===== src/rtl/bus_select_mux_pkg.sv =====
// Shared definitions for the bus_select_mux slice: default word width and word-packing helper.
`default_nettype none

package bus_select_mux_pkg;

   localparam int DEFAULT_BUS_SIZE = 32;

   // Low bit of packed word 'idx' when every word is 'bus_size' bits wide.
   function automatic int word_lsb(input int idx, input int bus_size);
      return idx * bus_size;
   endfunction

endpackage

`default_nettype wire


===== src/rtl/bus_select_mux_pipe_reg.sv =====
// pipe_reg: single-stage register, asynchronous active-low reset to zero, no enable.
`default_nettype none

module pipe_reg #(
   parameter int WIDTH = 1
) (
   input  logic             clk,
   input  logic             rst_n,
   input  logic [WIDTH-1:0] d,
   output logic [WIDTH-1:0] q
);

   always_ff @(posedge clk or negedge rst_n) begin
      if (!rst_n) begin
         q <= '0;
      end else begin
         q <= d;
      end
   end

endmodule

`default_nettype wire


===== src/rtl/bus_select_mux.sv =====
// bus_select_mux: combinational N-way word selector with out-of-range flag and a registered copy.
`default_nettype none

module bus_select_mux
   import bus_select_mux_pkg::*;
#(
   parameter int BITS_ENABLES = 1,
   parameter int BUS_SIZE     = DEFAULT_BUS_SIZE,
   parameter int NUM_INPUTS   = 2**BITS_ENABLES
) (
   input  logic                           clk,
   input  logic                           rst_n,
   input  logic [BITS_ENABLES-1:0]        i_en,
   input  logic [NUM_INPUTS*BUS_SIZE-1:0] i_data,
   output logic [BUS_SIZE-1:0]            o_data,
   output logic                           o_sel_err,
   output logic [BUS_SIZE-1:0]            o_data_q,
   output logic                           o_sel_err_q
);

   localparam int DEPTH = 2**BITS_ENABLES;
   localparam logic [BITS_ENABLES:0] NUM_INPUTS_W = NUM_INPUTS[BITS_ENABLES:0];

   if (NUM_INPUTS < 2) begin : g_chk_min_inputs
      $error("bus_select_mux: NUM_INPUTS must be at least 2");
   end
   if (NUM_INPUTS > DEPTH) begin : g_chk_max_inputs
      $error("bus_select_mux: NUM_INPUTS exceeds 2**BITS_ENABLES");
   end
   if (BUS_SIZE < 1) begin : g_chk_bus_size
      $error("bus_select_mux: BUS_SIZE must be at least 1");
   end

   // The table is padded to the full select range with zero words, so an
   // out-of-range index reads 0 and the index never needs a bounds guard.
   logic [BUS_SIZE-1:0] words [DEPTH];

   for (genvar k = 0; k < DEPTH; k++) begin : g_word
      if (k < NUM_INPUTS) begin : g_live
         assign words[k] = i_data[word_lsb(k, BUS_SIZE) +: BUS_SIZE];
      end else begin : g_pad
         assign words[k] = '0;
      end
   end

   logic [BITS_ENABLES:0] en_ext;
   logic [BUS_SIZE:0]     pipe_d;
   logic [BUS_SIZE:0]     pipe_q;

   assign en_ext    = {1'b0, i_en};
   assign o_data    = words[i_en];
   assign o_sel_err = (en_ext >= NUM_INPUTS_W);

   assign pipe_d = {o_sel_err, o_data};

   pipe_reg #(
      .WIDTH (BUS_SIZE + 1)
   ) u_pipe_reg (
      .clk   (clk),
      .rst_n (rst_n),
      .d     (pipe_d),
      .q     (pipe_q)
   );

   assign o_data_q    = pipe_q[BUS_SIZE-1:0];
   assign o_sel_err_q = pipe_q[BUS_SIZE];

endmodule

`default_nettype wire


===== config.mk =====
export PLATFORM = ihp-sg13g2
export DESIGN_NAME = bus_select_mux
export DESIGN_NICKNAME = d
export VERILOG_FILES = /design/src/rtl/bus_select_mux_pkg.sv /design/src/rtl/bus_select_mux_pipe_reg.sv /design/src/rtl/bus_select_mux.sv
export SDC_FILE = /design/constraint.sdc
export NUM_CORES = 1
export LEC_CHECK = 0
export BUFFER_PORTS_ARGS = -buffer_cell sg13g2_buf_2
export CORE_UTILIZATION = 39
export CTS_CLUSTER_SIZE = 5
export DETAILED_ROUTE_END_ITERATION = 10
export PLACE_DENSITY = 0.81
export SETUP_SLACK_MARGIN = 0.5
export SYNTH_ARGS = -nofsm -noshare
export SYNTH_HDL_FRONTEND = slang
export SYNTH_SLANG_ARGS = --single-unit

===== constraint.sdc =====
create_clock -name clk -period 0.8 [get_ports clk]
set_input_delay 0.16 -clock clk [delete_from_list [all_inputs] [get_ports clk]]
set_output_delay 0.16 -clock clk [all_outputs]
set_load 0.05 [all_outputs]

==> summary.txt, run 1 <==
Outcome
  – Status: finished with violations
  – Violated checks: setup timing

STA
  – Min cycle time layout: 829 ps
  – Total negative setup slack: -201 ps
  – Final hold violation count: 0
  – Pins Over Slew Limit: 0
  – Final Cycle Share: 104%
  – FMAX: roughly 1.2 GHz
  – Endpoints failing setup: 20
  – RSZ-0062 raised after global routing: yes
  – Max-fanout violation count: 0
  – Final worst slack: -29.4 ps
  – Slew HR: 96.7%
  – Worst-Margin Slew: 82.2 ps

Pwr
  – Peak VDD IR: between 7000 and 8000 uV
  – Power Density: 891 nW/um^2
  – Leak: about 130 nW

Yosys
  – Syn Area/Cell: 33.2 um^2
  – Post-Syn Instances: 71
  – Register area share after synthesis: 66.6%
  – Number of synthesized register bits: 32
  – Area contributors post-synth: dfrbpq_1 (67%), mux2_1 (23%), buf_16 (7.7%), mux2_2 (1.7%), buf_1 (0.62%)
  – Cell taking the most area after synthesis: dfrbpq_1
  – Mapped Area: around 2400 um^2
  – Top-area cell type share of the netlist area: 66.6%
  – Post-synth cell types: 6
  – Synth Warn #: 1

Job
  – Max Cap Viol: 0

Finish
  – Biggest regs: u_pipe_reg.q (32)
  – Max reg flops: 32
  – Most flops, register: u_pipe_reg.q
  – Ratio of cells with drive above 1 in the final layout: roughly four fifths
  – Most common cell after layout, fill and taps aside: buf_2
  – Net count, final: ~320
  – Most frequent cells in the layout: buf_2 (72), buf_8 (67), buf_1 (39)
  – # diodes: 0
  – Area growth syn-to-layout: 122%

Die
  – Die W: 113 um
  – I/O pin total: 133
  – Full die area: 12,700 um^2
  – Starting Density: 40.3%
  – Row Count: 20
  – Vert. Die Dim: roughly 110 um
  – Core area: 5840 um^2
  – Tapcells: 0

Worst setup path
  – Critical Path End Type: primary output
  – Max Fanout on Critical Path: 8
  – Crit Path Class: in -> out
  – CP startpoint: i_en
  – Crit path to: o_data[30]
  – CP Launch Type: input pin
  – Critical Path RT: between 600 and 700 ps
  – Worst Path Arrival: 670 ps

Global route
  – Global Route Usage Sum: 9.14%
  – GR Overflow Total: 0
  – Largest net degree at the start of global routing: 9
  – Initial antenna violation count: 0
  – First-pass GRT wire length: 11,700 um
  – Vias in the first global route: between 1,000 and 1,500

Clock network
  – CTS Hold Bufs: 0
  – CTS HTree Levels: 3
  – Clk sinks: 32
  – CTS buffer count: 9
  – Clock Tree Root: buf_4
  – Clock transition at path regs: 40 ps
  – Clk buf depth: 2
  – TritonCTS clock tree: built

Drt
  – Drt total wl: 9300 um
  – Routed len/inst: 35.8 um
  – Detailed-route DRC error count: 0
  – 1st-pass router iterations: 5
  – Via Count: 1,281
  – ANT nets after route: 0
  – Initial DRC count: 54
  – Drt via density: 4.93

Placed design
  – DP Worst Slack: -122 ps
  – Dpl hpwl: 5890 um
  – IO buf count: 130
  – RePlAce Congestion: 0.588

Min path
  – Hold Crit Class: in -> async
[how the worst min path moves through the flow]
stage,end,slack [ps],cells after the start
floorplan,u_pipe_reg.q[0]$_DFF_PN0_,260,0
global placement,u_pipe_reg.q[0]$_DFF_PN0_,370,2
detailed placement,u_pipe_reg.q[19]$_DFF_PN0_,370,2
CTS,u_pipe_reg.q[3]$_DFF_PN0_,110,1
global route,u_pipe_reg.q[3]$_DFF_PN0_,100,1
finish,u_pipe_reg.q[3]$_DFF_PN0_,130,1
[report_power, final]
part,switching (mW),internal (mW)
clock,0.419,0.496
combinational,0.664,0.750
sequential,0.0522,2.28
[metal layers]
metal | global-route usage, % | wire length, um
Metal5 | 0 | 0
Metal4 | 0.229 | 99
Metal3 | 12.2 | 3280
Metal2 | 25.9 | 5930
[metrics by stage]
step | hold slack [ps] | cell area (um^2) | instances | total power [mW] | utilization [%]
floorplan | 257 | 2420 | 72 | 2.88 | -
global placement | 366 | 3700 | 220 | 3.22 | 63.3
detailed placement | 368 | 3700 | 220 | 3.23 | 63.3
CTS | 114 | 5060 | 246 | 4.54 | 86.6
global route | 104 | 5230 | 260 | 4.82 | 89.5
finish | 126 | 5230 | 260 | 4.66 | 89.5
[worst max-delay path, cell delays in order]
cell	delay (ps)
buf_16	60
buf_16	70
buf_1	80
mux2_2	200
buf_8	100
[cells in the mapped netlist]
| cell type | number |
|---|---|
| dfrbpq_1 | 32 |
| mux2_1 | 30 |
| buf_1 | 2 |
| mux2_2 | 2 |
| tielo | 1 |
| buf_16 | 4 |
[kinds of logic (layout without fill, tap and decap cells)]
group / count (synthesis) / after routing / synth area share (%)
buffers and inverters: 6 / 194 / 8.32
other: 1 / 2 / 0.308
flip-flops: 32 / 32 / 66.6
multiplexers: 32 / 32 / 24.8
[final cells by class]
cell class              count  area, um^2
multi-input cells          32         639
fillers                   132         615
tie cells                   2        14.5
flip-flops and latches     32        1610
clock buffers              15         174
repair buffers            179        2790
[what timing repair did]
action | in CTS | in global routing
setup buffers | 11 | 14
endpoints found under the setup margin | 125 | 96
hold endpoints to repair | 0 | 0
resized for setup | 144 | 27
Note: power is estimated with default switching activity, not from simulation.
==> inputs of run 2 (changes only) <==
--- a/config.mk
+++ b/config.mk
@@ -6,6 +6,7 @@
 export NUM_CORES = 1
 export LEC_CHECK = 0
 export BUFFER_PORTS_ARGS = -buffer_cell sg13g2_buf_2
+export CORE_ASPECT_RATIO = 1.1
 export CORE_UTILIZATION = 39
 export CTS_CLUSTER_SIZE = 5
 export DETAILED_ROUTE_END_ITERATION = 10
==> summary.txt, run 2 (synthesized netlist as in run 1, its figures left out) <==
STA
  – Final Cycle Share: 104% (about the same)
  – Pins Over Slew Limit: 0 (unchanged)
  – Endpoints failing setup: 21 (was 20)
  – Max-fanout violation count: 0 (unchanged)
  – Final worst slack: -28.5 ps (was -29.4 ps)
  – Total negative setup slack: -182 ps (was -201 ps)
  – Min cycle time layout: 828 ps (was 829 ps)
  – FMAX: 1.21 GHz (about the same)
  – Worst-Margin Slew: 76.1 ps (was 82.2 ps)
  – Slew HR: 97.0% (was 96.7%)
  – Final hold violation count: 0 (unchanged)
  – RSZ-0062 raised after global routing: yes (unchanged)

Clock network
  – CTS buffer count: 9 (unchanged)
  – Clk buf depth: 2 (unchanged)
  – Clock transition at path regs: 40 ps (about the same)
  – CTS HTree Levels: 3 (unchanged)
  – CTS Hold Bufs: 0 (unchanged)
  – Clock Tree Root: buf_4 (unchanged)
  – TritonCTS clock tree: built (unchanged)
  – Clk sinks: 32 (unchanged)

Global route
  – Vias in the first global route: 1,345 (was 1,328)
  – Largest net degree at the start of global routing: 9 (unchanged)
  – GR Overflow Total: 0 (unchanged)
  – Global Route Usage Sum: 9.20% (was 9.14%)
  – Initial antenna violation count: 0 (unchanged)
  – First-pass GRT wire length: 11,800 um (was 11,700 um)

Pwr
  – Power Density: 889 nW/um^2 (was 891 nW/um^2)
  – Comb power frac: 30.2% (was 30.4%)
  – Flop pwr share: 50.6% (was 50.0%)
  – Leak: 123 nW (was 126 nW)
  – Peak VDD IR: 11,400 uV (was 7340 uV)
  – Sw Pwr: 1.09 mW (was 1.14 mW)
  – Sw frac: 23.8% (was 24.4%)
  – Int Pwr: 3.51 mW (was 3.52 mW)
  – Clk pwr share: 19.2% (was 19.7%)

Finish
  – Fillers: 158 (was 132)
  – Area growth syn-to-layout: 120% (was 122%)
  – # diodes: 0 (unchanged)
  – Ratio of cells with drive above 1 in the final layout: 83.5% (was 80.8%)
  – Most flops, register: u_pipe_reg.q (unchanged)
  – Biggest regs: u_pipe_reg.q (32) (unchanged)
  – Most common cell after layout, fill and taps aside: buf_2 (unchanged)
  – Max reg flops: 32 (unchanged)
  – Net count, final: 318 (was 323)
  – Most frequent cells in the layout: buf_2 (70), buf_8 (66), buf_1 (33) (was buf_2 (72), buf_8 (67), buf_1 (39))

Worst setup path
  – CP Launch Type: input pin (unchanged)
  – Critical Path Max Stage Delay: 200 ps (about the same)
  – Critical Path End Type: primary output (unchanged)
  – CP dominant cell by count: buf_16 (unchanged)
  – Max Fanout on Critical Path: 8 (unchanged)
  – CP top delay family: buffers and inverters (unchanged)
  – Critical Path Slowest Stage Cell: mux2_2 (unchanged)
  – Crit Path Class: in -> out (unchanged)
  – CP bufs+invs: 4 (unchanged)
  – CP Cell Sequence: buf_16 > buf_16 > buf_1 > mux2_2 > buf_8 (unchanged)
  – Worst Path Arrival: 670 ps (about the same)
  – Critical Path RT: 640 ps (about the same)

Die
  – Starting Density: 40.4% (was 40.3%)
  – Full die area: 12,700 um^2 (about the same)
  – Vert. Die Dim: 117 um (was 113 um)
  – Core area: 5830 um^2 (was 5840 um^2)
  – Row Count: 21 (was 20)
  – I/O pin total: 133 (unchanged)
  – Die W: 109 um (was 113 um)
  – Tapcells: 0 (unchanged)

Drt
  – ANT nets after route: 0 (unchanged)
  – Routed len/inst: 35.4 um (was 35.8 um)
  – Drt total wl: 9020 um (was 9300 um)
  – Detailed-route DRC error count: 0 (unchanged)
  – Initial DRC count: 62 (was 54)
  – 1st-pass router iterations: 4 (was 5)
  – Via Count: 1,269 (was 1,281)
  – Drt via density: 4.98 (was 4.93)

Placed design
  – IO buf count: 130 (unchanged)
  – RePlAce Congestion: 0.608 (was 0.588)
  – Dpl hpwl: 5740 um (was 5890 um)
  – DP Worst Slack: -105 ps (was -122 ps)

Job
  – Max Cap Viol: 0 (unchanged)

Outcome
  – Status: finished with violations (unchanged)
  – Violated checks: setup timing (unchanged)

Min path
  – Hold Crit Class: in -> async (unchanged)
## run 2: worst max-delay path by stage
stage          from         end  slack, ps  depth (start not counted)
6_report       i_en  o_data[22]        -30                          5
3_3_place_gp   i_en  o_data[12]       -100                          5
2_1_floorplan  i_en   o_data[0]        100                          3
3_5_place_dp   i_en   o_data[4]       -110                          5
4_1_cts        i_en  o_data[12]         -8                          5
5_1_grt        i_en  o_data[22]        -50                          5
## run 2: per-layer routing
metal   global-route usage, %  routed length [um]
Metal5                      0                   0
Metal3                   11.1                3180
Metal2                   28.1                5640
Metal4                      0                 198
## run 2: cell type report
cell class,count,area [um^2],area share (%)
Sequential cell,32,1610,31.2
Clock buffer,15,174,3.37
Timing Repair Buffer,174,2730,52.8
Tie cell,2,14.5,0.281
Multi-Input combinational cell,32,639,12.3
## run 2: repair_timing
action | 4_1_cts | 5_1_grt
setup endpoints to repair | 125 | 96
resized for setup | 151 | 23
hold endpoints to repair | 0 | 0
setup buffers | 10 | 12
## run 2: through the flow
step | area, um^2 | cells | power (mW) | hold slack (ps) | utilization, %
2_1_floorplan | 2420 | 72 | 2.88 | 257 | -
3_3_place_gp | 3620 | 218 | 3.20 | 365 | 62.2
3_5_place_dp | 3620 | 218 | 3.21 | 367 | 62.2
4_1_cts | 5020 | 243 | 4.53 | 124 | 86.2
5_1_grt | 5170 | 255 | 4.74 | 107 | 88.7
6_report | 5170 | 255 | 4.60 | 131 | 88.7
## run 2: power groups by stage
stage / Sequential, mW / Clock, mW / Combinational, mW
finish: 2.33 / 0.883 / 1.39
global route: 2.33 / 0.971 / 1.43
CTS: 2.30 / 0.891 / 1.34
detailed placement: 2.28 / 0 / 0.929
global placement: 2.28 / 0 / 0.922
floorplan: 2.48 / 0 / 0.394
==> inputs of run 3 (changes only) <==
--- a/config.mk
+++ b/config.mk
@@ -6,6 +6,7 @@
 export NUM_CORES = 1
 export LEC_CHECK = 0
 export BUFFER_PORTS_ARGS = -buffer_cell sg13g2_buf_2
+export CAP_MARGIN = 20
 export CORE_ASPECT_RATIO = 1.1
 export CORE_UTILIZATION = 39
 export CTS_CLUSTER_SIZE = 5
==> constraint.sdc (replaced) <==
create_clock -name clk -period 0.8 [get_ports clk]
set_input_delay 0 -clock clk [delete_from_list [all_inputs] [get_ports clk]]
set_output_delay 0 -clock clk [all_outputs]
set_load 0.05 [all_outputs]
==> summary.txt, run 3 (synthesized netlist as in run 1, its figures left out) <==
Finish
  – Ratio of cells with drive above 1 in the final layout: 88.4% (was 83.5%)
  – Area growth syn-to-layout: 111% (was 120%)
  – Most frequent cells in the layout: buf_2 (66), buf_8 (65), mux2_2 (32) (was buf_2 (70), buf_8 (66), buf_1 (33))
  – Biggest regs: u_pipe_reg.q (32) (unchanged)
  – Most common cell after layout, fill and taps aside: buf_2 (unchanged)
  – # diodes: 0 (unchanged)
  – Max reg flops: 32 (unchanged)
  – Final core utilization: 85.2% (was 88.7%)
  – Most flops, register: u_pipe_reg.q (unchanged)
  – Net count, final: 302 (was 318)

Pwr
  – Power Density: 898 nW/um^2 (was 889 nW/um^2)
  – Sw frac: 23.7% (was 23.8%)
  – Peak VDD IR: 8270 uV (was 11,400 uV)
  – Sw Pwr: 1.06 mW (was 1.09 mW)
  – Flop pwr share: 52.2% (was 50.6%)
  – Clk pwr share: 17.3% (was 19.2%)
  – Int Pwr: 3.40 mW (was 3.51 mW)
  – Comb power frac: 30.5% (was 30.2%)
  – Leak: 136 nW (was 123 nW)

Global route
  – GR Util Metal4: 0% (unchanged)
  – Initial antenna violation count: 0 (unchanged)
  – Vias in the first global route: 1,306 (was 1,345)
  – Largest net degree at the start of global routing: 9 (unchanged)
  – Global Route Usage Sum: 9.35% (was 9.20%)
  – GR Overflow Total: 0 (unchanged)
  – Gr busiest metal: Metal2 (unchanged)
  – Grt Metal3 use: 12.1% (was 11.1%)
  – First-pass GRT wire length: 11,900 um (was 11,800 um)
  – Metal2 Use GR: 27.5% (was 28.1%)

Clock network
  – Clock Tree Root: buf_4 (unchanged)
  – CTS buffer count: 9 (unchanged)
  – Clk buf depth: 2 (unchanged)
  – Clock transition at path regs: 40 ps (about the same)
  – TritonCTS clock tree: built (unchanged)
  – CTS HTree Levels: 3 (unchanged)
  – Clk sinks: 32 (unchanged)

Placed design
  – IO buf count: 130 (unchanged)
  – RePlAce Congestion: 0.608 (about the same)
  – Dpl hpwl: 5820 um (was 5740 um)

STA
  – Total negative setup slack: 0 ps (was -182 ps)
  – Pins Over Slew Limit: 0 (unchanged)
  – Endpoints failing setup: 0 (was 21)
  – Max-fanout violation count: 0 (unchanged)
  – FMAX: 1.94 GHz (was 1.21 GHz)
  – Worst-Margin Slew: 127 ps (was 76.1 ps)
  – Final Cycle Share: 64.3% (was 104%)
  – RSZ-0062 raised after global routing: yes (unchanged)
  – Min Hold Slack: -0.589 ps (was 131 ps)
  – Final hold violation count: 1 (was 0)
  – Slew HR: 94.9% (was 97.0%)
  – Min cycle time layout: 515 ps (was 828 ps)

Die
  – I/O pin total: 133 (unchanged)
  – Core area: 5830 um^2 (unchanged)
  – Starting Density: 40.4% (unchanged)
  – Row Count: 21 (unchanged)
  – Tapcells: 0 (unchanged)
  – Full die area: 12,700 um^2 (unchanged)
  – Die W: 109 um (unchanged)
  – Vert. Die Dim: 117 um (unchanged)

Worst setup path
  – CP Launch Type: register (was input pin)
  – CP top delay family: flip-flops (was buffers and inverters)
  – Critical Path Max Stage Delay: 200 ps (about the same)
  – Worst Path Arrival: 510 ps (was 670 ps)
  – Crit Path Class: reg -> out (was in -> out)
  – Max Fanout on Critical Path: 1 (was 8)
  – CP Cell Sequence: buf_8 (was buf_16 > buf_16 > buf_1 > mux2_2 > buf_8)
  – Critical Path RT: 800 ps (was 640 ps)
  – Critical Path End Type: primary output (unchanged)
  – CP bufs+invs: 1 (was 4)
  – Critical Path Slowest Stage Cell: dfrbpq_2 (was mux2_2)

Job
  – Max Cap Viol: 0 (unchanged)

Outcome
  – Status: finished with violations (unchanged)
  – Violated checks: hold timing (was setup timing)

Min path
  – Hold Crit Class: in -> reg (was in -> async)

Drt
  – Routed len/inst: 37.6 um (was 35.4 um)
  – Detailed-route DRC error count: 0 (unchanged)
  – Drt total wl: 8750 um (was 9020 um)
  – Initial DRC count: 73 (was 62)
  – ANT nets after route: 0 (unchanged)
  – 1st-pass router iterations: 4 (unchanged)
  – Via Count: 1,192 (was 1,269)
  – Drt via density: 5.12 (was 4.98)
## run 3: changes by cell type in the layout (fill, tap and decap cells not counted)
cell | before | now
buf_2 | 70 | 66
dfrbpq_2 | 25 | 27
dfrbpq_1 | 7 | 5
buf_8 | 66 | 65
buf_4 | 14 | 10
buf_1 | 33 | 20
## run 3: stage by stage
stage / power (mW) / hold slack (ps) / cells / area, um^2 / setup slack [ps]
after global routing: 4.59 / -18.6 / 233 / 4960 / 253
after floorplan: 2.88 / 97.0 / 72 / 2420 / 273
final: 4.46 / -0.589 / 233 / 4960 / 285
after detailed placement: 3.18 / 206 / 206 / 3490 / 94.6
after CTS: 4.38 / -11.7 / 222 / 4840 / 284
after global placement: 3.17 / 205 / 206 / 3490 / 113
## run 3: layout make-up
type                    instances  area (um^2)
repair buffers                158         2560
tie cells                       2         14.5
clock buffers                   9          131
multi-input cells              32          639
fillers                       146          865
flip-flops and latches         32         1620
## run 3: power groups by stage
stage,sequential (mW),clock (mW),combinational (mW)
2_1_floorplan,2.48,0,0.394
3_3_place_gp,2.28,0,0.895
3_5_place_dp,2.28,0,0.903
4_1_cts,2.30,0.765,1.32
5_1_grt,2.33,0.855,1.40
6_report,2.33,0.769,1.36
## run 3: layer usage
metal   wire length [um]  part of all wire [%]
Metal2              5390                    62
Metal3              3150                    36
Metal4               209                   2.4
Metal5                 0                     0
## run 3: worst paths after layout
check	slack, ps	from	endpoint	cells past startpoint
worst max-delay path	290	u_pipe_reg.q[1]$_DFF_PN0_	o_data_q[1]	1
worst min-delay path	-0.6	i_data[39]	u_pipe_reg.q[7]$_DFF_PN0_	2
max in group asynchronous	510	rst_n	u_pipe_reg.q[8]$_DFF_PN0_	3
min in group asynchronous	30	rst_n	u_pipe_reg.q[5]$_DFF_PN0_	1
## run 3: repair_timing
action,in CTS,in global routing
gates resized for setup,155,23
setup buffers,7,11
pin swaps,0,0
hold endpoints to repair,11,14
setup endpoints to repair,110,67
